--- src/rtl/prism_prog_loader_pkg.sv ---
// Shared types and constants for the PRISM program loader.
package prism_loader_pkg;

  // Sequencer states: idle pass-through, engine halt, word streaming, engine release.
  typedef enum logic [1:0] {
    ST_IDLE    = 2'd0,
    ST_HALT    = 2'd1,
    ST_LOAD    = 2'd2,
    ST_RELEASE = 2'd3
  } loader_state_t;

  // Bit positions inside the sticky status vector.
  localparam int STATUS_OVERFLOW  = 0;
  localparam int STATUS_COLLISION = 1;
  localparam int STATUS_TIMEOUT   = 2;

  localparam int DBG_ADDR_W = 6;
  localparam int DATA_W     = 32;

  // Debug addresses wrap modulo 64, so the last slot is followed by slot 0.
  function automatic logic [DBG_ADDR_W-1:0] nextDbgAddr(input logic [DBG_ADDR_W-1:0] addr);
    return addr + 6'd1;
  endfunction

endpackage

--- src/rtl/prism_prog_loader_if.sv ---
// Host/CPU/debug-port signal bundle of the PRISM program loader.
interface prism_prog_loader_if;

  logic        push;
  logic [31:0] push_data;
  logic        fifo_full;
  logic        start;
  logic [5:0]  base_addr;
  logic [5:0]  word_count;
  logic        run_after;
  logic        abort;
  logic        cpu_wr;
  logic [5:0]  cpu_addr;
  logic [31:0] cpu_wdata;
  logic        cpu_reset;
  logic        cpu_enable;
  logic        dbg_wr;
  logic [5:0]  dbg_addr;
  logic [31:0] dbg_wdata;
  logic        prism_reset;
  logic        prism_enable;
  logic        busy;
  logic        done;
  logic [2:0]  status;

  // Register-decode side: issues words, commands and direct CPU accesses.
  modport master (
    output push, push_data, start, base_addr, word_count, run_after, abort,
           cpu_wr, cpu_addr, cpu_wdata, cpu_reset, cpu_enable,
    input  fifo_full, dbg_wr, dbg_addr, dbg_wdata, prism_reset, prism_enable,
           busy, done, status
  );

  // Loader side: consumes commands and drives the PRISM debug port.
  modport slave (
    input  push, push_data, start, base_addr, word_count, run_after, abort,
           cpu_wr, cpu_addr, cpu_wdata, cpu_reset, cpu_enable,
    output fifo_full, dbg_wr, dbg_addr, dbg_wdata, prism_reset, prism_enable,
           busy, done, status
  );

endinterface

--- src/rtl/prism_prog_loader_fifo.sv ---
// Small word FIFO buffering configuration words ahead of a load.
module prism_loader_fifo #(
  parameter int DEPTH = 4
) (
  input  logic        clk,
  input  logic        rst_n,
  input  logic        i_push,
  input  logic [31:0] i_push_data,
  input  logic        i_pop,
  input  logic        i_flush,
  output logic        o_full,
  output logic        o_empty,
  output logic [31:0] o_head
);

  localparam int AW = $clog2(DEPTH);
  localparam logic [AW:0] PTR_ONE = {{AW{1'b0}}, 1'b1};

  logic [31:0] r_mem [DEPTH];
  logic [AW:0] r_wr_ptr;
  logic [AW:0] r_rd_ptr;
  logic        w_do_push;
  logic        w_do_pop;

  // The extra pointer bit distinguishes a full ring from an empty one.
  assign o_empty   = (r_wr_ptr == r_rd_ptr);
  assign o_full    = (r_wr_ptr[AW] != r_rd_ptr[AW]) &&
                     (r_wr_ptr[AW-1:0] == r_rd_ptr[AW-1:0]);
  assign w_do_pop  = i_pop && !o_empty;
  // A pop in the same cycle frees the slot, so a push against a full ring still lands.
  assign w_do_push = i_push && (!o_full || w_do_pop);
  assign o_head    = r_mem[r_rd_ptr[AW-1:0]];

  // Pointer update; a flush discards everything queued before this cycle.
  always_ff @(posedge clk or negedge rst_n) begin
    if (!rst_n) begin
      r_wr_ptr <= '0;
      r_rd_ptr <= '0;
    end else begin
      if (w_do_push) begin
        r_wr_ptr <= r_wr_ptr + PTR_ONE;
      end
      if (i_flush) begin
        r_rd_ptr <= r_wr_ptr;
      end else if (w_do_pop) begin
        r_rd_ptr <= r_rd_ptr + PTR_ONE;
      end
    end
  end

  // Storage array; contents need no reset because the pointers define validity.
  always_ff @(posedge clk) begin
    if (w_do_push) begin
      r_mem[r_wr_ptr[AW-1:0]] <= i_push_data;
    end
  end

endmodule

--- src/rtl/prism_prog_loader.sv ---
// Program-load sequencer: halts PRISM, streams buffered words into its debug port, releases it.
module prism_prog_loader
  import prism_loader_pkg::*;
#(
  parameter int FIFO_DEPTH = 4,
  parameter int TIMEOUT    = 255
) (
  input  logic               clk,
  input  logic               rst_n,
  prism_prog_loader_if.slave bus
);

  loader_state_t r_state;
  loader_state_t w_next_state;

  logic [5:0]  r_addr;
  logic [5:0]  r_remaining;
  logic        r_run_after;
  logic [7:0]  r_idle_cnt;
  logic [2:0]  r_status;

  logic        w_full;
  logic        w_empty;
  logic [31:0] w_head;
  logic        w_pop;
  logic        w_start_acc;
  logic        w_abort_busy;
  logic        w_timeout;
  logic        w_last_write;
  logic        w_overflow;
  logic        w_collision;
  logic [8:0]  w_idle_plus;
  logic [2:0]  w_status_set;

  logic        w_dbg_wr;
  logic [5:0]  w_dbg_addr;
  logic [31:0] w_dbg_wdata;
  logic        w_prism_reset;
  logic        w_prism_enable;

  prism_loader_fifo #(
    .DEPTH (FIFO_DEPTH)
  ) u_fifo (
    .clk         (clk),
    .rst_n       (rst_n),
    .i_push      (bus.push),
    .i_push_data (bus.push_data),
    .i_pop       (w_pop),
    .i_flush     (bus.abort),
    .o_full      (w_full),
    .o_empty     (w_empty),
    .o_head      (w_head)
  );

  // Abort beats start; abort during RELEASE only flushes since the engine is already going out.
  assign w_start_acc  = (r_state == ST_IDLE) && bus.start && !bus.abort;
  assign w_abort_busy = bus.abort && ((r_state == ST_HALT) || (r_state == ST_LOAD));

  // The remaining count is never zero inside LOAD, so a non-empty FIFO always means a write.
  assign w_pop        = (r_state == ST_LOAD) && !w_empty && (r_remaining != 6'd0);
  assign w_last_write = w_pop && (r_remaining == 6'd1);
  assign w_idle_plus  = {1'b0, r_idle_cnt} + 9'd1;
  assign w_timeout    = (r_state == ST_LOAD) && w_empty && (w_idle_plus >= 9'(TIMEOUT));

  assign w_overflow   = bus.push && w_full && !w_pop;
  assign w_collision  = bus.cpu_wr && (r_state != ST_IDLE);

  // Collect this cycle's error events into their status bit positions.
  always_comb begin
    w_status_set                   = '0;
    w_status_set[STATUS_OVERFLOW]  = w_overflow;
    w_status_set[STATUS_COLLISION] = w_collision;
    w_status_set[STATUS_TIMEOUT]   = w_timeout;
  end

  // State register.
  always_ff @(posedge clk or negedge rst_n) begin
    if (!rst_n) begin
      r_state <= ST_IDLE;
    end else begin
      r_state <= w_next_state;
    end
  end

  // Next-state selection and debug-port drive; only IDLE forwards the CPU request.
  always_comb begin
    w_next_state   = r_state;
    w_dbg_wr       = 1'b0;
    w_dbg_addr     = r_addr;
    w_dbg_wdata    = '0;
    w_prism_reset  = 1'b1;
    w_prism_enable = 1'b0;
    case (r_state)
      ST_IDLE: begin
        w_dbg_wr       = bus.cpu_wr;
        w_dbg_addr     = bus.cpu_addr;
        w_dbg_wdata    = bus.cpu_wdata;
        w_prism_reset  = bus.cpu_reset;
        w_prism_enable = bus.cpu_enable;
        if (w_start_acc) begin
          w_next_state = ST_HALT;
        end
      end
      ST_HALT: begin
        if (bus.abort || (r_remaining == 6'd0)) begin
          w_next_state = ST_RELEASE;
        end else begin
          w_next_state = ST_LOAD;
        end
      end
      ST_LOAD: begin
        w_dbg_wr    = w_pop;
        w_dbg_wdata = w_pop ? w_head : 32'd0;
        if (bus.abort || w_last_write || w_timeout) begin
          w_next_state = ST_RELEASE;
        end
      end
      ST_RELEASE: begin
        w_prism_reset  = 1'b0;
        w_prism_enable = r_run_after;
        w_next_state   = ST_IDLE;
      end
      default: begin
        w_next_state = ST_IDLE;
      end
    endcase
  end

  // Load parameters, address/count walk, starvation counter and sticky error flags.
  always_ff @(posedge clk or negedge rst_n) begin
    if (!rst_n) begin
      r_addr      <= '0;
      r_remaining <= '0;
      r_run_after <= 1'b0;
      r_idle_cnt  <= '0;
      r_status    <= '0;
    end else begin
      r_status <= (w_start_acc ? 3'b000 : r_status) | w_status_set;
      if (w_start_acc) begin
        r_addr      <= bus.base_addr;
        r_remaining <= bus.word_count;
        r_run_after <= bus.run_after;
        r_idle_cnt  <= '0;
      end else begin
        if (w_abort_busy || w_timeout) begin
          r_run_after <= 1'b0;
        end
        if (w_pop) begin
          r_addr      <= nextDbgAddr(r_addr);
          r_remaining <= r_remaining - 6'd1;
          r_idle_cnt  <= '0;
        end else if ((r_state == ST_LOAD) && w_empty) begin
          r_idle_cnt  <= w_idle_plus[7:0];
        end
      end
    end
  end

  assign bus.fifo_full    = w_full;
  assign bus.dbg_wr       = w_dbg_wr;
  assign bus.dbg_addr     = w_dbg_addr;
  assign bus.dbg_wdata    = w_dbg_wdata;
  assign bus.prism_reset  = w_prism_reset;
  assign bus.prism_enable = w_prism_enable;
  assign bus.busy         = (r_state != ST_IDLE);
  assign bus.done         = (r_state == ST_RELEASE);
  assign bus.status       = r_status;

endmodule

--- src/flat_wrapper.sv ---
// flat-port wrapper written by rule: the top's interface ports become plain ports
module prism_prog_loader_flat import prism_loader_pkg::*;
#(
  parameter int FIFO_DEPTH = 4,
  parameter int TIMEOUT    = 255
)
  (clk, rst_n, bus_push, bus_push_data, bus_start, bus_base_addr, bus_word_count, bus_run_after, bus_abort, bus_cpu_wr, bus_cpu_addr, bus_cpu_wdata, bus_cpu_reset, bus_cpu_enable, bus_fifo_full, bus_dbg_wr, bus_dbg_addr, bus_dbg_wdata, bus_prism_reset, bus_prism_enable, bus_busy, bus_done, bus_status);
  prism_prog_loader_if bus_i ();
  input  logic clk;
  input  logic rst_n;
  input wire logic [$bits(bus_i.push)-1:0] bus_push;
  input wire logic [$bits(bus_i.push_data)-1:0] bus_push_data;
  input wire logic [$bits(bus_i.start)-1:0] bus_start;
  input wire logic [$bits(bus_i.base_addr)-1:0] bus_base_addr;
  input wire logic [$bits(bus_i.word_count)-1:0] bus_word_count;
  input wire logic [$bits(bus_i.run_after)-1:0] bus_run_after;
  input wire logic [$bits(bus_i.abort)-1:0] bus_abort;
  input wire logic [$bits(bus_i.cpu_wr)-1:0] bus_cpu_wr;
  input wire logic [$bits(bus_i.cpu_addr)-1:0] bus_cpu_addr;
  input wire logic [$bits(bus_i.cpu_wdata)-1:0] bus_cpu_wdata;
  input wire logic [$bits(bus_i.cpu_reset)-1:0] bus_cpu_reset;
  input wire logic [$bits(bus_i.cpu_enable)-1:0] bus_cpu_enable;
  output wire logic [$bits(bus_i.fifo_full)-1:0] bus_fifo_full;
  output wire logic [$bits(bus_i.dbg_wr)-1:0] bus_dbg_wr;
  output wire logic [$bits(bus_i.dbg_addr)-1:0] bus_dbg_addr;
  output wire logic [$bits(bus_i.dbg_wdata)-1:0] bus_dbg_wdata;
  output wire logic [$bits(bus_i.prism_reset)-1:0] bus_prism_reset;
  output wire logic [$bits(bus_i.prism_enable)-1:0] bus_prism_enable;
  output wire logic [$bits(bus_i.busy)-1:0] bus_busy;
  output wire logic [$bits(bus_i.done)-1:0] bus_done;
  output wire logic [$bits(bus_i.status)-1:0] bus_status;
  assign bus_i.push = bus_push;
  assign bus_i.push_data = bus_push_data;
  assign bus_i.start = bus_start;
  assign bus_i.base_addr = bus_base_addr;
  assign bus_i.word_count = bus_word_count;
  assign bus_i.run_after = bus_run_after;
  assign bus_i.abort = bus_abort;
  assign bus_i.cpu_wr = bus_cpu_wr;
  assign bus_i.cpu_addr = bus_cpu_addr;
  assign bus_i.cpu_wdata = bus_cpu_wdata;
  assign bus_i.cpu_reset = bus_cpu_reset;
  assign bus_i.cpu_enable = bus_cpu_enable;
  assign bus_fifo_full = bus_i.fifo_full;
  assign bus_dbg_wr = bus_i.dbg_wr;
  assign bus_dbg_addr = bus_i.dbg_addr;
  assign bus_dbg_wdata = bus_i.dbg_wdata;
  assign bus_prism_reset = bus_i.prism_reset;
  assign bus_prism_enable = bus_i.prism_enable;
  assign bus_busy = bus_i.busy;
  assign bus_done = bus_i.done;
  assign bus_status = bus_i.status;
  prism_prog_loader #(.FIFO_DEPTH(FIFO_DEPTH), .TIMEOUT(TIMEOUT)) u_core (.clk(clk), .rst_n(rst_n), .bus(bus_i));
endmodule
--- config.mk ---
export PLATFORM = ihp-sg13g2
export DESIGN_NAME = prism_prog_loader_flat
export DESIGN_NICKNAME = d
export VERILOG_FILES = /design/src/rtl/prism_prog_loader_pkg.sv /design/src/rtl/prism_prog_loader_if.sv /design/src/rtl/prism_prog_loader_fifo.sv /design/src/rtl/prism_prog_loader.sv /design/src/flat_wrapper.sv
export SDC_FILE = /design/constraint.sdc
export NUM_CORES = 1
export LEC_CHECK = 0
export BUFFER_PORTS_ARGS = -buffer_cell sg13g2_buf_1
export CORE_ASPECT_RATIO = 1.2
export CORE_MARGIN = 20
export CORE_UTILIZATION = 48
export DETAILED_ROUTE_END_ITERATION = 16
export PLACE_DENSITY = 0.71
export SLEW_MARGIN = 10
export SYNTH_ARGS = -nofsm -noshare
export SYNTH_HDL_FRONTEND = slang
export SYNTH_SLANG_ARGS = --single-unit
--- constraint.sdc ---
create_clock -name clk -period 1.35 [get_ports clk]
set_input_delay 0.2025 -clock clk [delete_from_list [all_inputs] [get_ports clk]]
set_output_delay 0.2025 -clock clk [all_outputs]
set_load 0.02 [all_outputs]
--- ihp-sg13g2_excerpts/config.mk ---
# Some lines of ihp-sg13g2/config.mk
# A value set with ?= is a default, which the design's own settings replace.
export DONT_USE_CELLS += \
sg13g2_lgcp_1 \
sg13g2_sighold \
sg13g2_slgcp_1 \
sg13g2_dfrbp_2
export IO_PLACER_V ?= Metal2
export IO_PLACER_H ?= Metal3
export CORE_MARGIN ?= 17.5
export PLACE_DENSITY ?= 0.65
export MIN_ROUTING_LAYER    ?= Metal2
export MAX_ROUTING_LAYER    ?= Metal5
--- ihp-sg13g2_excerpts/tech.lef ---
# Some lines of ihp-sg13g2/lef/sg13g2_tech.lef
LAYER Metal2
  TYPE ROUTING ;
  DIRECTION VERTICAL ;
  PITCH 0.48 ;
  WIDTH 0.20 ;
END Metal2
LAYER Metal3
  TYPE ROUTING ;
  DIRECTION HORIZONTAL ;
  PITCH 0.42 ;
  WIDTH 0.20 ;
END Metal3
LAYER Metal4
  TYPE ROUTING ;
  DIRECTION VERTICAL ;
  PITCH 0.48 ;
  WIDTH 0.20 ;
END Metal4
LAYER Metal5
  TYPE ROUTING ;
  DIRECTION HORIZONTAL ;
  PITCH 0.42 ;
  WIDTH 0.20 ;
END Metal5
# Some lines of ihp-sg13g2/lef/sg13g2_stdcell.lef
SITE CoreSite
  CLASS CORE ;
  SIZE 0.48 BY 3.78 ;
END CoreSite
--- ihp-sg13g2_excerpts/setRC.tcl ---
# Some lines of ihp-sg13g2/setRC.tcl
# Resistance in kohm and capacitance in pF, per um of wire. Final timing uses extracted values instead.
set_layer_rc -layer Metal2 -resistance 2.53519E-03 -capacitance 1.69121E-04
set_layer_rc -layer Metal3 -resistance 1.54329E-03 -capacitance 1.82832E-04
set_layer_rc -layer Metal4 -resistance 6.31424E-04 -capacitance 1.66454E-04
set_layer_rc -layer Metal5 -resistance 6.84051E-04 -capacitance 8.57431E-05
set_wire_rc -signal -resistance 2.07259E-03 -capacitance 1.73072E-04
set_wire_rc -clock -resistance 2.48603E-03 -capacitance 1.44812E-04
--- ihp-sg13g2_excerpts/cells.lib ---
/* Excerpt of the cell library that the flow read, with its values unchanged. Cells: for some kinds
   of gate, the type with the most instances after synthesis of run 1. Some cells of the worst setup
   path after synthesis of run 1 are included. Some of that path's arcs have their delay table, in
   full. The other tables are samples, cut to their first index points. Everything else is left out.
   */
/* ihp-sg13g2/lib/sg13g2_stdcell_typ_1p20V_25C.lib */
library (sg13g2_stdcell_typ_1p20V_25C) {
  delay_model : table_lookup;
  capacitive_load_unit (1,pf);
  leakage_power_unit : "1pW";
  time_unit : "1ns";
  voltage_unit : "1V";
  nom_temperature : 25;
  nom_voltage : 1.2;
  operating_conditions (sg13g2_stdcell_typ_1p20V_25C) {
    process : 1;
    temperature : 25;
    voltage : 1.2;
  }
  lu_table_template (TIMING_DELAY_7x7ds1) {
    variable_1 : input_net_transition;
    variable_2 : total_output_net_capacitance;
  }
  power_lut_template (passive_POWER_7x1ds1) {
    variable_1 : input_transition_time;
  }
  cell (sg13g2_buf_16) {
    area : 45.36;
    pin (X) {
      direction : "output";
      function : "A";
      max_capacitance : 4.8;
      timing () {
        related_pin : "A";
        timing_sense : positive_unate;
        timing_type : combinational;
        cell_rise (TIMING_DELAY_7x7ds1) {
          index_1 ("0.0186, 0.0966, 0.174, 0.3294, 0.6408, 1.263, 2.5074");
          index_2 ("0.001, 0.3744, 0.624, 1.0368, 1.728, 2.88, 4.8");
          values ( \
            "0.0559696, 0.129942, 0.174003, 0.246122, 0.366899, 0.567565, 0.901839", \
            "0.09361, 0.168776, 0.212744, 0.284899, 0.405533, 0.606663, 0.940961", \
            "0.118026, 0.195208, 0.238981, 0.311206, 0.431669, 0.632459, 0.966917", \
            "0.153532, 0.234971, 0.278392, 0.350112, 0.470125, 0.670778, 1.00496", \
            "0.20233, 0.294003, 0.336776, 0.408536, 0.527923, 0.72739, 1.06152", \
            "0.267844, 0.375442, 0.419163, 0.490642, 0.60992, 0.808407, 1.14129", \
            "0.357741, 0.487835, 0.534002, 0.609052, 0.728364, 0.926306, 1.25873" \
          );
        }
      }
    }
    pin (A) {
      direction : "input";
      capacitance : 0.0170499;
      rise_capacitance : 0.0173358;
      fall_capacitance : 0.016764;
    }
  }
  cell (sg13g2_dfrbpq_1) {
    area : 48.9888;
    cell_leakage_power : 510.516;
    pin (Q) {
      direction : "output";
      function : "IQ";
      max_capacitance : 0.3;
    }
    pin (CLK) {
      direction : "input";
      capacitance : 0.00276968;
      rise_capacitance : 0.00296935;
      fall_capacitance : 0.00253673;
      internal_power () {
        rise_power (passive_POWER_7x1ds1) {
          index_1 ("0.0186, 0.0966, 0.174");
          values ( \
            "0.0110468, 0.0106605, 0.0106869" \
          );
        }
      }
    }
    pin (D) {
      direction : "input";
      capacitance : 0.00141962;
      rise_capacitance : 0.00140953;
      fall_capacitance : 0.00142972;
    }
    pin (RESET_B) {
      direction : "input";
      capacitance : 0.00508666;
      rise_capacitance : 0.00509659;
      fall_capacitance : 0.00507838;
    }
    ff (IQ,IQN) {
      clear : "RESET_B'";
      clocked_on : "CLK";
      next_state : "D";
    }
  }
  cell (sg13g2_inv_1) {
    area : 5.4432;
    cell_leakage_power : 63.0032;
    pin (Y) {
      direction : "output";
      function : "!(A)";
      max_capacitance : 0.3;
    }
    pin (A) {
      direction : "input";
      capacitance : 0.00286745;
      rise_capacitance : 0.0029192;
      fall_capacitance : 0.00281571;
    }
  }
  cell (sg13g2_mux2_1) {
    area : 18.144;
    cell_leakage_power : 246.339;
    pin (X) {
      direction : "output";
      function : "(!S*A0)+(S*A1)";
      max_capacitance : 0.3;
    }
    pin (A0) {
      direction : "input";
      capacitance : 0.00278055;
      rise_capacitance : 0.00282301;
      fall_capacitance : 0.00273808;
    }
    pin (A1) {
      direction : "input";
      capacitance : 0.00288461;
      rise_capacitance : 0.0029269;
      fall_capacitance : 0.00284232;
    }
    pin (S) {
      direction : "input";
      capacitance : 0.00505031;
      rise_capacitance : 0.00509659;
      fall_capacitance : 0.00500403;
    }
  }
  cell (sg13g2_nand2_2) {
    area : 10.8864;
    pin (Y) {
      direction : "output";
      function : "!(A*B)";
      max_capacitance : 0.6;
      timing () {
        related_pin : "A";
        timing_sense : negative_unate;
        timing_type : combinational;
        cell_rise (TIMING_DELAY_7x7ds1) {
          index_1 ("0.0186, 0.0966, 0.174, 0.3294, 0.6408, 1.263, 2.5074");
          index_2 ("0.001, 0.0468, 0.078, 0.1296, 0.216, 0.36, 0.6");
          values ( \
            "0.0204448, 0.0866931, 0.130066, 0.201709, 0.321519, 0.521535, 0.854174", \
            "0.0389719, 0.129352, 0.17423, 0.246253, 0.366263, 0.566894, 0.898911", \
            "0.0479238, 0.162963, 0.213153, 0.287989, 0.408361, 0.608127, 0.94122", \
            "0.0586559, 0.215349, 0.278572, 0.365618, 0.493871, 0.696396, 1.0294", \
            "0.0700427, 0.290943, 0.376267, 0.490198, 0.644725, 0.866484, 1.20814", \
            "0.0791267, 0.387389, 0.510154, 0.665455, 0.870482, 1.14542, 1.53377", \
            "0.0791996, 0.503868, 0.678895, 0.90381, 1.19155, 1.56492, 2.05927" \
          );
        }
      }
    }
    pin (A) {
      direction : "input";
      capacitance : 0.00559162;
      rise_capacitance : 0.00568422;
      fall_capacitance : 0.00549903;
    }
    pin (B) {
      direction : "input";
      capacitance : 0.00571313;
      rise_capacitance : 0.00595231;
      fall_capacitance : 0.00547395;
    }
  }
  cell (sg13g2_nor3_2) {
    area : 16.3296;
    pin (Y) {
      direction : "output";
      function : "!(A+B+C)";
      max_capacitance : 0.6;
      timing () {
        related_pin : "B";
        timing_sense : negative_unate;
        timing_type : combinational;
        cell_fall (TIMING_DELAY_7x7ds1) {
          index_1 ("0.0186, 0.0966, 0.174, 0.3294, 0.6408, 1.263, 2.5074");
          index_2 ("0.001, 0.0468, 0.078, 0.1296, 0.216, 0.36, 0.6");
          values ( \
            "0.0259962, 0.0790378, 0.113762, 0.17102, 0.266748, 0.426286, 0.691721", \
            "0.0530125, 0.125909, 0.163097, 0.221231, 0.31699, 0.476251, 0.741871", \
            "0.0680966, 0.161696, 0.204908, 0.267986, 0.366034, 0.525532, 0.790942", \
            "0.0881933, 0.215769, 0.270692, 0.346734, 0.456017, 0.622074, 0.888127", \
            "0.114491, 0.29494, 0.369911, 0.469664, 0.605966, 0.797728, 1.08146", \
            "0.145572, 0.404709, 0.511301, 0.648765, 0.833928, 1.07817, 1.41653", \
            "0.178473, 0.542892, 0.699736, 0.90064, 1.15677, 1.49532, 1.93762" \
          );
        }
      }
    }
    pin (A) {
      direction : "input";
      capacitance : 0.00575969;
      rise_capacitance : 0.00569391;
      fall_capacitance : 0.00582547;
    }
    pin (B) {
      direction : "input";
      capacitance : 0.0057518;
      rise_capacitance : 0.00575015;
      fall_capacitance : 0.00575344;
    }
    pin (C) {
      direction : "input";
      capacitance : 0.00557185;
      rise_capacitance : 0.00574315;
      fall_capacitance : 0.00540054;
    }
  }
}
## Use of the excerpt's cells after synthesis of run 1

Instances and area:

| cell type | number | area (sq um) |
|---|---|---|
| dfrbpq_1 | 160 | 7838.2 |
| mux2_1 | 134 | 2431.3 |
| inv_1 | 46 | 250.4 |
| buf_16 | 13 | 589.7 |
| nor3_2 | 2 | 32.7 |
| nand2_2 | 1 | 10.9 |
| types not in the excerpt (29) | 238 | 3406.0 |
| all cells | 594 | 14559.2 |

## Cell delays on the worst setup path before layout of run 1

Ideal clock, no wire load.

- Path type: register -> register
- Clock arrival at the launching flip-flop: 0.0000 ns

Arcs:

| cell type | arc | edges | input transition (ns) | load capacitance (pF) | arc delay (ns) | output arrival (ns) |
|---|---|---|---|---|---|---|
| dfrbpq_1 | CLK to Q | rise to rise | 0.0000 | 0.0173 | 0.1948 | 0.1948 |
| buf_16 | A to X | rise to rise | 0.0798 | 0.0612 | 0.0976 | 0.2924 |
| xor2_1 | B to X | rise to rise | 0.0317 | 0.0198 | 0.1880 | 0.4805 |
| nor3_2 | B to Y | rise to fall | 0.1895 | 0.0255 | 0.1220 | 0.6025 |
| nand2_2 | A to Y | fall to rise | 0.0836 | 0.0211 | 0.0737 | 0.6762 |
| and4_1 | D to X | rise to rise | 0.0630 | 0.0087 | 0.1842 | 0.8604 |
| buf_8 | A to X | rise to rise | 0.0608 | 0.0673 | 0.1025 | 0.9629 |
| buf_16 | A to X | rise to rise | 0.0479 | 0.0511 | 0.0801 | 1.0430 |
| mux2_1 | S to X | rise to fall | 0.0279 | 0.0014 | 0.1438 | 1.1868 |

- Data arrival time: 1.1868 ns
- Required time: 1.2284 ns
- Path slack: 0.0416 ns

==> summary.md, run 1 <==
| Metric | Value |
|---|---|
| Status | finished with violations |
| Failing checks | max-fanout violations, negative setup slack |
| Compound-Gate Fraction of Synth Area | 4.651% |
| Sequential-to-total area share from yosys stat | 53.84% |
| Metal3 track demand over resource | 12.28% |
| Maximum vdd drop | 0.01317 V |
| Avg WL per Cell | 26.61 um |
| Top Ports | 138 |
| Fraction of layout instances using a drive strength above 1 | 17.02% |
| Crit path largest cell delay | 0.21 ns |
| Vias in the first global route | 5905 |
| Core area | 29340 um2 |
| Worst-path clk slew | 0.03 ns |
| CTS sink count | 160 |
| Worst path arrival time | 1.45 ns |
| Placer Congestion | 0.5358 |
| Max H-tree Level | 5 |
| ANT nets after route | 0 |
| Largest family of logic cells by synthesized area | multiplexers |
| Grt ovf | 0 |
| Crit path capture type | primary output |
| RSZ-0062 raised after global routing | yes |
| Crit path kind | flop to primary output |
| GRT busiest layer | Metal2 |
| Die area | 45920 um2 |
| Layout area overhead | 30.09% |
| Max-fanout violation count | 1 |
| Worst path bufs/invs | 4 |
| Number of antenna violations at the first check in global routing | 0 |
| Multi-input logic area | 5494 um2 |
| Slew headroom | 87.24% |
| Multiplexer share of the synthesized area | 25.07% |
| Setup Viol. Count Final | 177 |
| Chip Width | 199.0 um |
| Post-synthesis simple-gate area fraction | 5.670% |
| DRC | 0 |
| Leakage power | 0.8051 uW |
| DRT iter0 DRCs | 264 |
| CP cell instances | or4_1 > o21ai_1 > nor2_2 > buf_8 > buf_1 > a22oi_1 > inv_1 > buf_2 |
| Starting Density | 49.63% |
| Clock share of power | 21.0% |
| Post-Syn Area | 14560 um2 |
| First-pass DRT Iterations | 4 |
| Largest net degree at the start of global routing | 17 |
| Setup WS post-layout | -0.2990 ns |
| DP Area | 16780 um2 |
| Cell count after synthesis | 594 |
| Num CTS Buffers | 49 |
| N_diodes | 0 |
| Yosys Warn Count | 1 |
| Port bufs | 137 |
| Final #Nets | 1074 |
| Int Power | 18120 uW |
| R2r setup slk | -0.24 ns |
| Vias | 5359 |
| Die height | 230.8 um |
| Comb power frac | 35.6% |
| NetSw | 5837 uW |
| Synth cell types | 35 |
| Min-delay worst type | input pin to flop |
| Tcrit/Tclk final | 122.1% |
| Filler cell count | 1386 |
| Max FO, Critical Path | 7 |
| Final hold vios | 0 |
| Worst-Margin Slew | 0.3200 ns |
| GR Layer Usage Metal4 | 0% |
| Hold_ws | 0.02584 ns |
| Fmax | 606.4 MHz |
| Clock Latency Late Sink | 0.37 ns |
| Sw Ratio | 24.37% |
| CTS tree | built |
| Maximum root-to-sink buffer count | 3 |
| Pins Over Slew Limit | 0 |
| Synth Register Bits | 160 |
| Average size of a mapped cell | 24.51 um2 |
| CP max stage cell | or4_1 |
| Most frequent cells in the layout | dfrbpq_1 (158), buf_1 (150), mux2_1 (134), tiehi (128), buf_8 (66) |
| GRT Util Overall | 7.627% |
| CTS root buf | buf_8 |
| Row count | 49 |
| Vias per std cell | 5.463 |
| First-pass GRT wire length | 40360 um |
| Top Family by Delay on Critical Path | simple AND/OR/NAND/NOR gates |
| Global routing usage on Metal2 | 18.87% |
| Most common cell after layout, fill and taps aside | dfrbpq_1 |
| Min cycle time layout | 1.649 ns |
| Worst Skew | 0.004947 ns |
| Pwr dens | 1265 nW/um2 |
| Final Routed Wirelength | 26100 um |
| Hpwl dp | 19990 um |
| Crit path launch type | flop |
| Xor and xnor area share after synthesis | 2.094% |
| Fin area | 18940 um2 |
| Storage element area | 7842 um2 |
| Max-cap violations | 0 |
| Sequential Power Share | 43.4% |
| TAP cells | 0 |
| CP required | 1.15 ns |
-- cells in the mapped netlist --
master,n,area [um2]
dfrbpq_1,160,7838
mux2_1,134,2431
inv_1,46,250.4
a22oi_1,37,401.4
mux4_1,32,1219
nor2_1,18,130.6
nand2_1,17,123.4
o21ai_1,16,145.2
buf_1,15,108.9
xor2_1,14,203.2
buf_16,13,589.7
nand3_1,12,108.9
a21oi_1,10,90.72
buf_8,8,188.7
xnor2_1,7,101.6
and2_1,6,54.43
nand4_1,6,65.32
buf_2,5,45.36
buf_4,5,72.58
nor4_1,5,54.43
and4_1,4,58.06
nand2b_1,4,36.29
nor3_1,3,27.22
a21o_1,2,25.40
nand3b_1,2,25.40
nor2b_1,2,18.14
nor3_2,2,32.66
or2_1,2,18.14
a221oi_1,1,14.52
nand2_2,1,10.89
nor2b_2,1,12.70
nor4_2,1,21.77
or3_1,1,12.70
or4_1,1,14.52
tiehi,1,7.258
-- metrics by stage --
step | utilization [%] | setup TNS, ns | instances | total power (uW) | worst slack (ns)
after detailed placement | 57.19 | -3.019 | 908 | 18180 | -0.05533
final | 64.56 | -37.72 | 981 | 23960 | -0.2990
after floorplan | - | 0 | 721 | 16160 | 0.04156
after CTS | 63.95 | -28.53 | 970 | 23910 | -0.3165
after global routing | 64.56 | -60.35 | 981 | 25110 | -0.4452
after global placement | 57.19 | -1.376 | 908 | 18070 | -0.05903
-- cell families after synthesis --
logic type | count (synthesis)
muxes | 166
DFF | 160
buffers and inverters | 92
and+or+nand+nor | 88
AOI/OAI and AO/OA | 66
xor gates and xnor gates | 21
other | 1
-- registers in the layout, summed over array words and instances, names as in the netlist --
signal,count
u_core.u_fifo.r_mem,128
u_core.r_idle_cnt,8
u_core.r_addr,6
u_core.r_remaining,6
u_core.bus.status,3
u_core.u_fifo.r_rd_ptr,3
u_core.u_fifo.r_wr_ptr,3
u_core.r_state,2
u_core.r_run_after,1
-- power by group through the flow --
stage          Sequential (uW)  Combinational, uW  Clock, uW
3_5_place_dp             10500               7720          0
3_3_place_gp             10400               7650          0
4_1_cts                  10400               8390       5100
5_1_grt                  10600               9230       5300
6_report                 10400               8520       5040
2_1_floorplan            10200               6000          0
-- what timing repair did --
item / in CTS / in global routing
hold endpoints to repair: 3 / 1
setup endpoints to repair: 161 / 188
resized for setup: 77 / 10
pin swaps: 12 / 7
hold buffers: 3 / 1
setup buffers: 16 / 10
-- worst paths after layout --
| check | start | endpoint | cells after the start |
|---|---|---|---|
| max | u_core.r_remaining[4] | bus_dbg_wdata[10] | 8 |
| min reg2reg | u_core.bus.status[1] | u_core.bus.status[1] | 2 |
| max in group asynchronous | rst_n | u_core.r_addr[1] | 2 |
| min in group asynchronous | rst_n | u_core.r_remaining[0] | 1 |
| max reg2reg | u_core.r_remaining[4] | u_core.u_fifo.r_mem[1][15] | 12 |
| min | bus_word_count[5] | u_core.r_remaining[5] | 2 |
-- area by class of cell --
type | count | area share [%]
Clock buffer | 49 | 7.941
Tie cell | 128 | 4.904
Multi-Input combinational cell | 341 | 29.00
Inverter | 46 | 1.322
Sequential cell | 160 | 41.40
Timing Repair Buffer | 257 | 15.43
-- per-layer routing --
metal / wire length [um] / share of wire, %
Metal2: 14330 / 55
Metal3: 11610 / 44
Metal4: 160 / 0.61
Metal5: 0 / 0
No activity file was read; power rests on OpenSTA's default activity.
==> run 2, diff against run 1 <==
--- a/config.mk
+++ b/config.mk
@@ -11,6 +11,7 @@
 export CORE_UTILIZATION = 48
 export DETAILED_ROUTE_END_ITERATION = 16
 export PLACE_DENSITY = 0.71
+export REMOVE_ABC_BUFFERS = 1
 export SLEW_MARGIN = 10
 export SYNTH_ARGS = -nofsm -noshare
 export SYNTH_HDL_FRONTEND = slang
==> constraint.sdc (replaced) <==
create_clock -name clk -period 1.9 [get_ports clk]
set_input_delay 0.285 -clock clk [delete_from_list [all_inputs] [get_ports clk]]
set_output_delay 0.285 -clock clk [all_outputs]
set_load 0.02 [all_outputs]
==> run 2 against run 1 <==
Net effect: the flow finishes with violations (max-fanout violations); critical endpoint is now bus_dbg_wdata[20]; register-to-register slack better by 0.49 ns; sequential cell count unchanged; wire length increased by 1.1%; largest cell class unchanged.
==> summary.md, run 2 (synthesis gave the netlist of run 1 again) <==
| Metric | Value |
|---|---|
| CTS sink count | 160 (unchanged) |
| Fraction of layout instances using a drive strength above 1 | 9.785% (-7.2 points) |
| Cell count of the worst reg-to-reg path | 8 (-4) |
| Storage element area | 7840 um2 (about the same) |
| Tcrit/Tclk final | 95.14% |
| Worst-Margin Slew | 0.3446 ns (+0.02459 ns) |
| Comb power frac | 31.3% (-4.3 points) |
| Final non-filler cell total | 930 (-5.2%) |
| Crit path launch type | flop |
| Hpwl dp | 20100 um (+0.53%) |
| Max H-tree Level | 5 (unchanged) |
| Crit path kind | flop to primary output |
| Core area | 29340 um2 (unchanged) |
| Sw Ratio | 25.19% (+0.83 points) |
| Number of antenna violations at the first check in global routing | 0 (unchanged) |
| Final #Nets | 1023 (-4.7%) |
| DRT iter0 DRCs | 207 (-22%) |
| Layout area overhead | 20.91% |
| Avg WL per Cell | 28.39 um (+6.7%) |
| Hold Path Stages | 3 (+1) |
| Cell count after placement | 875 (-3.6%) |
| Slew headroom | 86.26% (-0.98 points) |
| ANT nets after route | 0 (unchanged) |
| Largest register FFs | 128 (unchanged) |
| Row count | 49 (unchanged) |
| Leakage power | 0.8571 uW (+6.5%) |
| Max-cap violations | 0 (unchanged) |
| Max FO, Critical Path | 5 (-2) |
| Port bufs | 137 (unchanged) |
| Setup Viol. Count Final | 0 (-100%) |
| Placer Congestion | 0.5456 (+1.8%) |
| Grt ovf | 0 (unchanged) |
| Maximum vdd drop | 0.01386 V (+5.3%) |
| NetSw | 4040 uW (-31%) |
| Worst path arrival time | 1.52 ns (+0.07 ns) |
| Sequential Power Share | 46.3% (+2.9 points) |
| Largest net degree at the start of global routing | 17 (unchanged) |
| Status | finished with violations |
| Vias | 5220 (-2.6%) |
| DRC | 0 (unchanged) |
| Vias in the first global route | 5826 (-1.3%) |
| First-pass GRT wire length | 40410 um (+0.14%) |
| GRT Util Overall | 7.722% (+0.095 points) |
| Worst-path clk slew | 0.02 ns (about the same) |
| Crit path capture type | primary output |
| Num CTS Buffers | 49 (unchanged) |
| RSZ-0062 raised after global routing | yes |
| Final Routed Wirelength | 26400 um (+1.1%) |
| CTS Hold Buffers Added | 0 (-3) |
| Clock share of power | 22.4% (+1.4 points) |
| Top Ports | 138 (unchanged) |
| Die area | 45920 um2 (unchanged) |
| Min-delay worst type | input pin to flop |
| CTS root buf | buf_8 |
| N_diodes | 0 (unchanged) |
| Fmax | 553.2 MHz |
| Multi-input logic area | 5467 um2 (-0.50%) |
| First-pass DRT Iterations | 4 (unchanged) |
| Pins Over Slew Limit | 0 (unchanged) |
| Maximum root-to-sink buffer count | 3 (unchanged) |
| Pwr dens | 910.9 nW/um2 (-28%) |
| TAP cells | 0 (unchanged) |
| Die height | 230.8 um (unchanged) |
| CTS tree | built |
| CP required | 1.62 ns (+0.47 ns) |
| Final Util | 60.01% (-4.6 points) |
| DP Area | 15980 um2 (-4.8%) |
| Final hold vios | 0 (unchanged) |
| Worst Skew | 0.004274 ns (-0.0006727 ns) |
| Max-fanout violation count | 1 (unchanged) |
| Min cycle time layout | 1.808 ns |
| Most frequent cells in the layout | buf_1 (172), dfrbpq_1 (159), mux2_1 (134), tiehi (128), inv_1 (46) |
| Vias per std cell | 5.613 (+2.7%) |
| Filler cell count | 1462 (+5.5%) |
| Setup Slack @ Placement | 0.2045 ns (+0.2598 ns) |
| Setup WS post-layout | 0.09233 ns (+0.3913 ns) |
| Fin area | 17610 um2 (-7.1%) |
| Int Power | 12000 uW (-34%) |
| Chip Width | 199.0 um (unchanged) |
| Starting Density | 49.63% (unchanged) |
| Most common cell after layout, fill and taps aside | buf_1 |
| Failing checks | max-fanout violations |
| Clock Latency Late Sink | 0.37 ns (about the same) |
## run 2: worst max-delay path, cell delays in order (launching register included)
cell and delay, ns:
dfrbpq_2 0.20, or4_1 0.23, o21ai_1 0.18, nor2_2 0.08, buf_4 0.11, buf_2 0.11
a22oi_1 0.10, inv_1 0.05, buf_2 0.10
## run 2: repair_timing
action                     CTS  global route
setup buffers                3             3
resized for setup           13            19
pin swaps                    4             5
setup endpoints to repair   32            30
## run 2: power groups by stage
stage                     Clock, uW  Sequential, uW  Combinational [uW]
after floorplan                   0            7430                3640
after global placement            0            7430                4870
after detailed placement          0            7470                4910
after CTS                      3630            7430                5030
after global routing           3780            7550                5480
final                          3590            7430                5020
## run 2: metal layers
layer   part of all wire [%]  vias to the layer above  wire length [um]  track usage, %
Metal1                     -                     2843                 -               -
Metal2                    54                     2339             14160           18.87
Metal3                    45                       38             12000           12.62
Metal4                  0.91                        0               241               0
Metal5                     0                        -                 0               0
## run 2: path summary, 6_finish.rpt
| kind | startpoint | endpoint | slack [ns] |
|---|---|---|---|
| max | u_core.r_remaining[3] | bus_dbg_wdata[20] | 0.09 |
| max reg2reg | u_core.r_remaining[3] | u_core.u_fifo.r_mem[0][15] | 0.25 |
| min in group asynchronous | rst_n | u_core.bus.status[2] | 0.25 |
| min | bus_base_addr[4] | u_core.r_addr[4] | 0.08 |
| min reg2reg | u_core.r_run_after | u_core.r_run_after | 0.29 |
| max in group asynchronous | rst_n | u_core.r_addr[5] | 1.35 |
## run 2: final cells by class
type | count | area share [%]
multi-input cells | 341 | 31.05
flip-flops and latches | 160 | 44.53
clock buffers | 49 | 8.544
repair buffers | 206 | 9.172
tie cells | 128 | 5.277
inverters | 46 | 1.422
## run 2: stage by stage
step                hold WS (ns)  setup TNS (ns)  total power [uW]
floorplan                 0.2672         -217.26             11070
CTS                      0.05789       -0.001956             16100
detailed placement        0.2828               0             12370
global route             0.05963       -0.007037             16820
global placement          0.2726               0             12300
finish                   0.07748               0             16040
==> run 3, diff against run 2 <==
--- a/config.mk
+++ b/config.mk
@@ -5,12 +5,13 @@
 export SDC_FILE = /design/constraint.sdc
 export NUM_CORES = 1
 export LEC_CHECK = 0
-export BUFFER_PORTS_ARGS = -buffer_cell sg13g2_buf_1
 export CORE_ASPECT_RATIO = 1.2
 export CORE_MARGIN = 20
 export CORE_UTILIZATION = 48
 export DETAILED_ROUTE_END_ITERATION = 16
-export PLACE_DENSITY = 0.71
+export DONT_BUFFER_PORTS = 1
+export GPL_TIMING_DRIVEN = 0
+export PLACE_DENSITY = 0.65
 export REMOVE_ABC_BUFFERS = 1
 export SLEW_MARGIN = 10
 export SYNTH_ARGS = -nofsm -noshare
==> run 3 against run 2 <==
Net effect: the run still ends with max-fanout violations unresolved; first-iteration DRC count up 37%; fmax down 1.2%; clock power about the same; cell area down 2.0%; wire length up 9.5%; non-clock buffer count down 114; sequential share of layout area up 0.99 points; cell count down 12%; hold slack worse by 0.062 ns; die area unchanged; critical path type unchanged; critical endpoint is now bus_dbg_wdata[21]; largest power group unchanged.
==> summary.md, run 3 (synthesis gave the netlist of run 1 again) <==
| Metric | Value |
|---|---|
| Maximum vdd drop | 0.007930 V (-43%) |
| Worst-path clk slew | 0.03 ns (about the same) |
| NetSw | 4251 uW (+5.2%) |
| Die height | 230.8 um (unchanged) |
| Failing checks | max-fanout violations |
| Max-fanout violation count | 2 (+1) |
| Fmax | 546.3 MHz (-1.2%) |
| Most common cell after layout, fill and taps aside | dfrbpq_1 |
| First-pass DRT Iterations | 4 (unchanged) |
| CTS root buf | buf_8 |
| CP required | 1.62 ns (about the same) |
| Worst path arrival time | 1.55 ns (+0.03 ns) |
| Final Routed Wirelength | 28900 um (+9.5%) |
| Maximum root-to-sink buffer count | 3 (unchanged) |
| Crit path capture type | primary output |
| Int Power | 12210 uW (+1.8%) |
| Num CTS Buffers | 49 (unchanged) |
| Storage element area | 7851 um2 (+0.14%) |
| R2r setup slk | 0.14 ns (-0.11 ns) |
| Placer Congestion | 0.5576 (+2.2%) |
| Max FO, Critical Path | 7 (+2) |
| Top Family by Delay on Critical Path | buffers and inverters |
| Port bufs | 0 (-100%) |
| Final #Nets | 909 (-11%) |
| CTS tree | built |
| Core area | 29340 um2 (unchanged) |
| Crit path largest cell delay | 0.20 ns (-0.03 ns) |
| Filler cell count | 1432 (-2.1%) |
| Setup WS post-layout | 0.06960 ns (-0.02273 ns) |
| N_diodes | 0 (unchanged) |
| Number of antenna violations at the first check in global routing | 0 (unchanged) |
| Chip Width | 199.0 um (unchanged) |
| Largest net degree at the start of global routing | 28 (+11) |
| Top Ports | 138 (unchanged) |
| Tcrit/Tclk final | 96.34% (+1.2 points) |
| Max-cap violations | 0 (unchanged) |
| Most frequent cells in the layout | dfrbpq_1 (153), mux2_1 (134), tiehi (128), buf_8 (47), buf_1 (40) |
| Min-delay worst type | input pin to async pin |
| CP dominant cell by count | buf_8 |
| Pins Over Slew Limit | 0 (unchanged) |
| DRT iter0 DRCs | 283 (+37%) |
| Leakage power | 0.8948 uW (+4.4%) |
| Worst path bufs/invs | 6 (+2) |
| Crit path kind | flop to primary output |
| Min cycle time layout | 1.830 ns (+0.02273 ns) |
| RSZ-0062 raised after global routing | yes |
| Vias | 5126 (-1.8%) |
| CP max stage cell | dfrbpq_2 |
| Clock share of power | 22.0% (-0.4 points) |
| Largest register FFs | 128 (unchanged) |
| First-pass GRT wire length | 42520 um (+5.2%) |
| Worst Skew | 0.008132 ns (+0.003858 ns) |
| Clock Latency Late Sink | 0.37 ns (about the same) |
| Status | finished with violations |
| Die area | 45920 um2 (unchanged) |
| Setup Viol. Count Final | 0 (unchanged) |
| Avg WL per Cell | 35.41 um (+25%) |
| Sw Ratio | 25.82% (+0.63 points) |
| Layout area overhead | 18.45% |
| TAP cells | 0 (unchanged) |
| Row count | 49 (unchanged) |
| GRT Util Overall | 8.264% (+0.54 points) |
| DRC | 0 (unchanged) |
| Hold_ws | 0.01589 ns (-0.06159 ns) |
| CP cell instances | buf_8 > xor2_1 > nor3_2 > buf_8 > nor2_2 > buf_8 > buf_16 > buf_16 > a22oi_1 > inv_2 |
| ANT nets after route | 0 (unchanged) |
| Comb power frac | 32.6% (+1.3 points) |
| Total power | 16460 uW (+2.6%) |
| Sequential Power Share | 45.5% (-0.8 points) |
| Hpwl dp | 21160 um (+5.3%) |
| Setup Slack @ Placement | -0.8918 ns (-1.096 ns) |
| Final hold vios | 0 (unchanged) |
| CTS sink count | 160 (unchanged) |
| Pwr dens | 954.4 nW/um2 (+4.8%) |
| Fraction of layout instances using a drive strength above 1 | 16.05% (+6.3 points) |
| Vias in the first global route | 5433 (-6.7%) |
| Crit path launch type | flop |
| Grt ovf | 0 (unchanged) |
| Multi-input logic area | 5469 um2 (about the same) |
| Max H-tree Level | 5 (unchanged) |
| Vias per std cell | 6.282 (+12%) |
| Slew headroom | 86.03% (-0.23 points) |
| Worst-Margin Slew | 0.3503 ns (+0.005742 ns) |
| Starting Density | 49.63% (unchanged) |
-- run 3: cell types whose count changed in the layout (fill, tap and decap cells not counted), moves of 9 or more --
cell	before	now
inv_1	46	22
inv_2	0	24
buf_2	25	9
buf_8	34	47
dlygate4sd3_1	0	9
buf_1	172	40
buf_4	8	18
-- run 3: stage by stage --
stage	utilization [%]	setup TNS (ns)	instances	cell area [um2]
6_report	58.79	0	816	17250
3_5_place_dp	50.66	-98.82	728	14860
5_1_grt	58.79	-0.2053	816	17250
4_1_cts	57.43	-0.08663	794	16850
3_3_place_gp	49.34	-483.06	675	14480
2_1_floorplan	-	-217.26	675	14480
-- run 3: worst register-to-register path, stage delays in order, from the launching register on --
cell	delay, ns
dfrbpq_2	0.20
buf_8	0.08
xor2_1	0.12
buf_1	0.13
nor3_2	0.24
nand2_2	0.16
nand4_1	0.09
buf_4	0.13
buf_4	0.15
buf_4	0.16
mux2_1	0.18
-- run 3: area by class of cell --
cell class / instances / share of cell area (%)
multi-input combinational: 341 / 31.71
sequential: 160 / 45.52
timing repair buffer: 92 / 6.964
inverter: 46 / 1.704
clock buffer: 49 / 8.721
tie: 128 / 5.386
-- run 3: repair_timing --
action	in CTS	in global routing
resized for setup	79	35
endpoints found under the setup margin	181	91
pin swaps	9	13
hold buffers	4	5
setup buffers	17	19
endpoints found under the hold margin	7	14
-- run 3: power groups by stage --
stage,Combinational (uW),Clock [uW],Sequential [uW]
2_1_floorplan,3640,0,7430
3_3_place_gp,4580,0,7680
3_5_place_dp,4660,0,7490
4_1_cts,5110,3640,7470
5_1_grt,5780,3800,7610
6_report,5370,3610,7480
-- run 3: path summary, 6_finish.rpt --
kind                       depth (start not counted)                          to                 startpoint
max                                               10           bus_dbg_wdata[21]  u_core.u_fifo.r_rd_ptr[0]
min                                                0           u_core.r_state[0]                      rst_n
max reg2reg                                       10  u_core.u_fifo.r_mem[1][18]  u_core.u_fifo.r_rd_ptr[0]
min reg2reg                                        2          u_core.r_run_after         u_core.r_run_after
max in group asynchronous                          1            u_core.r_addr[4]                      rst_n
min in group clk                                   2            u_core.r_addr[4]           bus_base_addr[4]
-- run 3: layer usage --
layer / global-route usage [%] / vias to the layer above / wire length [um]
Metal5: 0 / - / 0
Metal4: 0.1992 / 0 / 628
Metal3: 12.97 / 80 / 12820
Metal2: 20.67 / 2416 / 15450
Metal1: - / 2630 / -
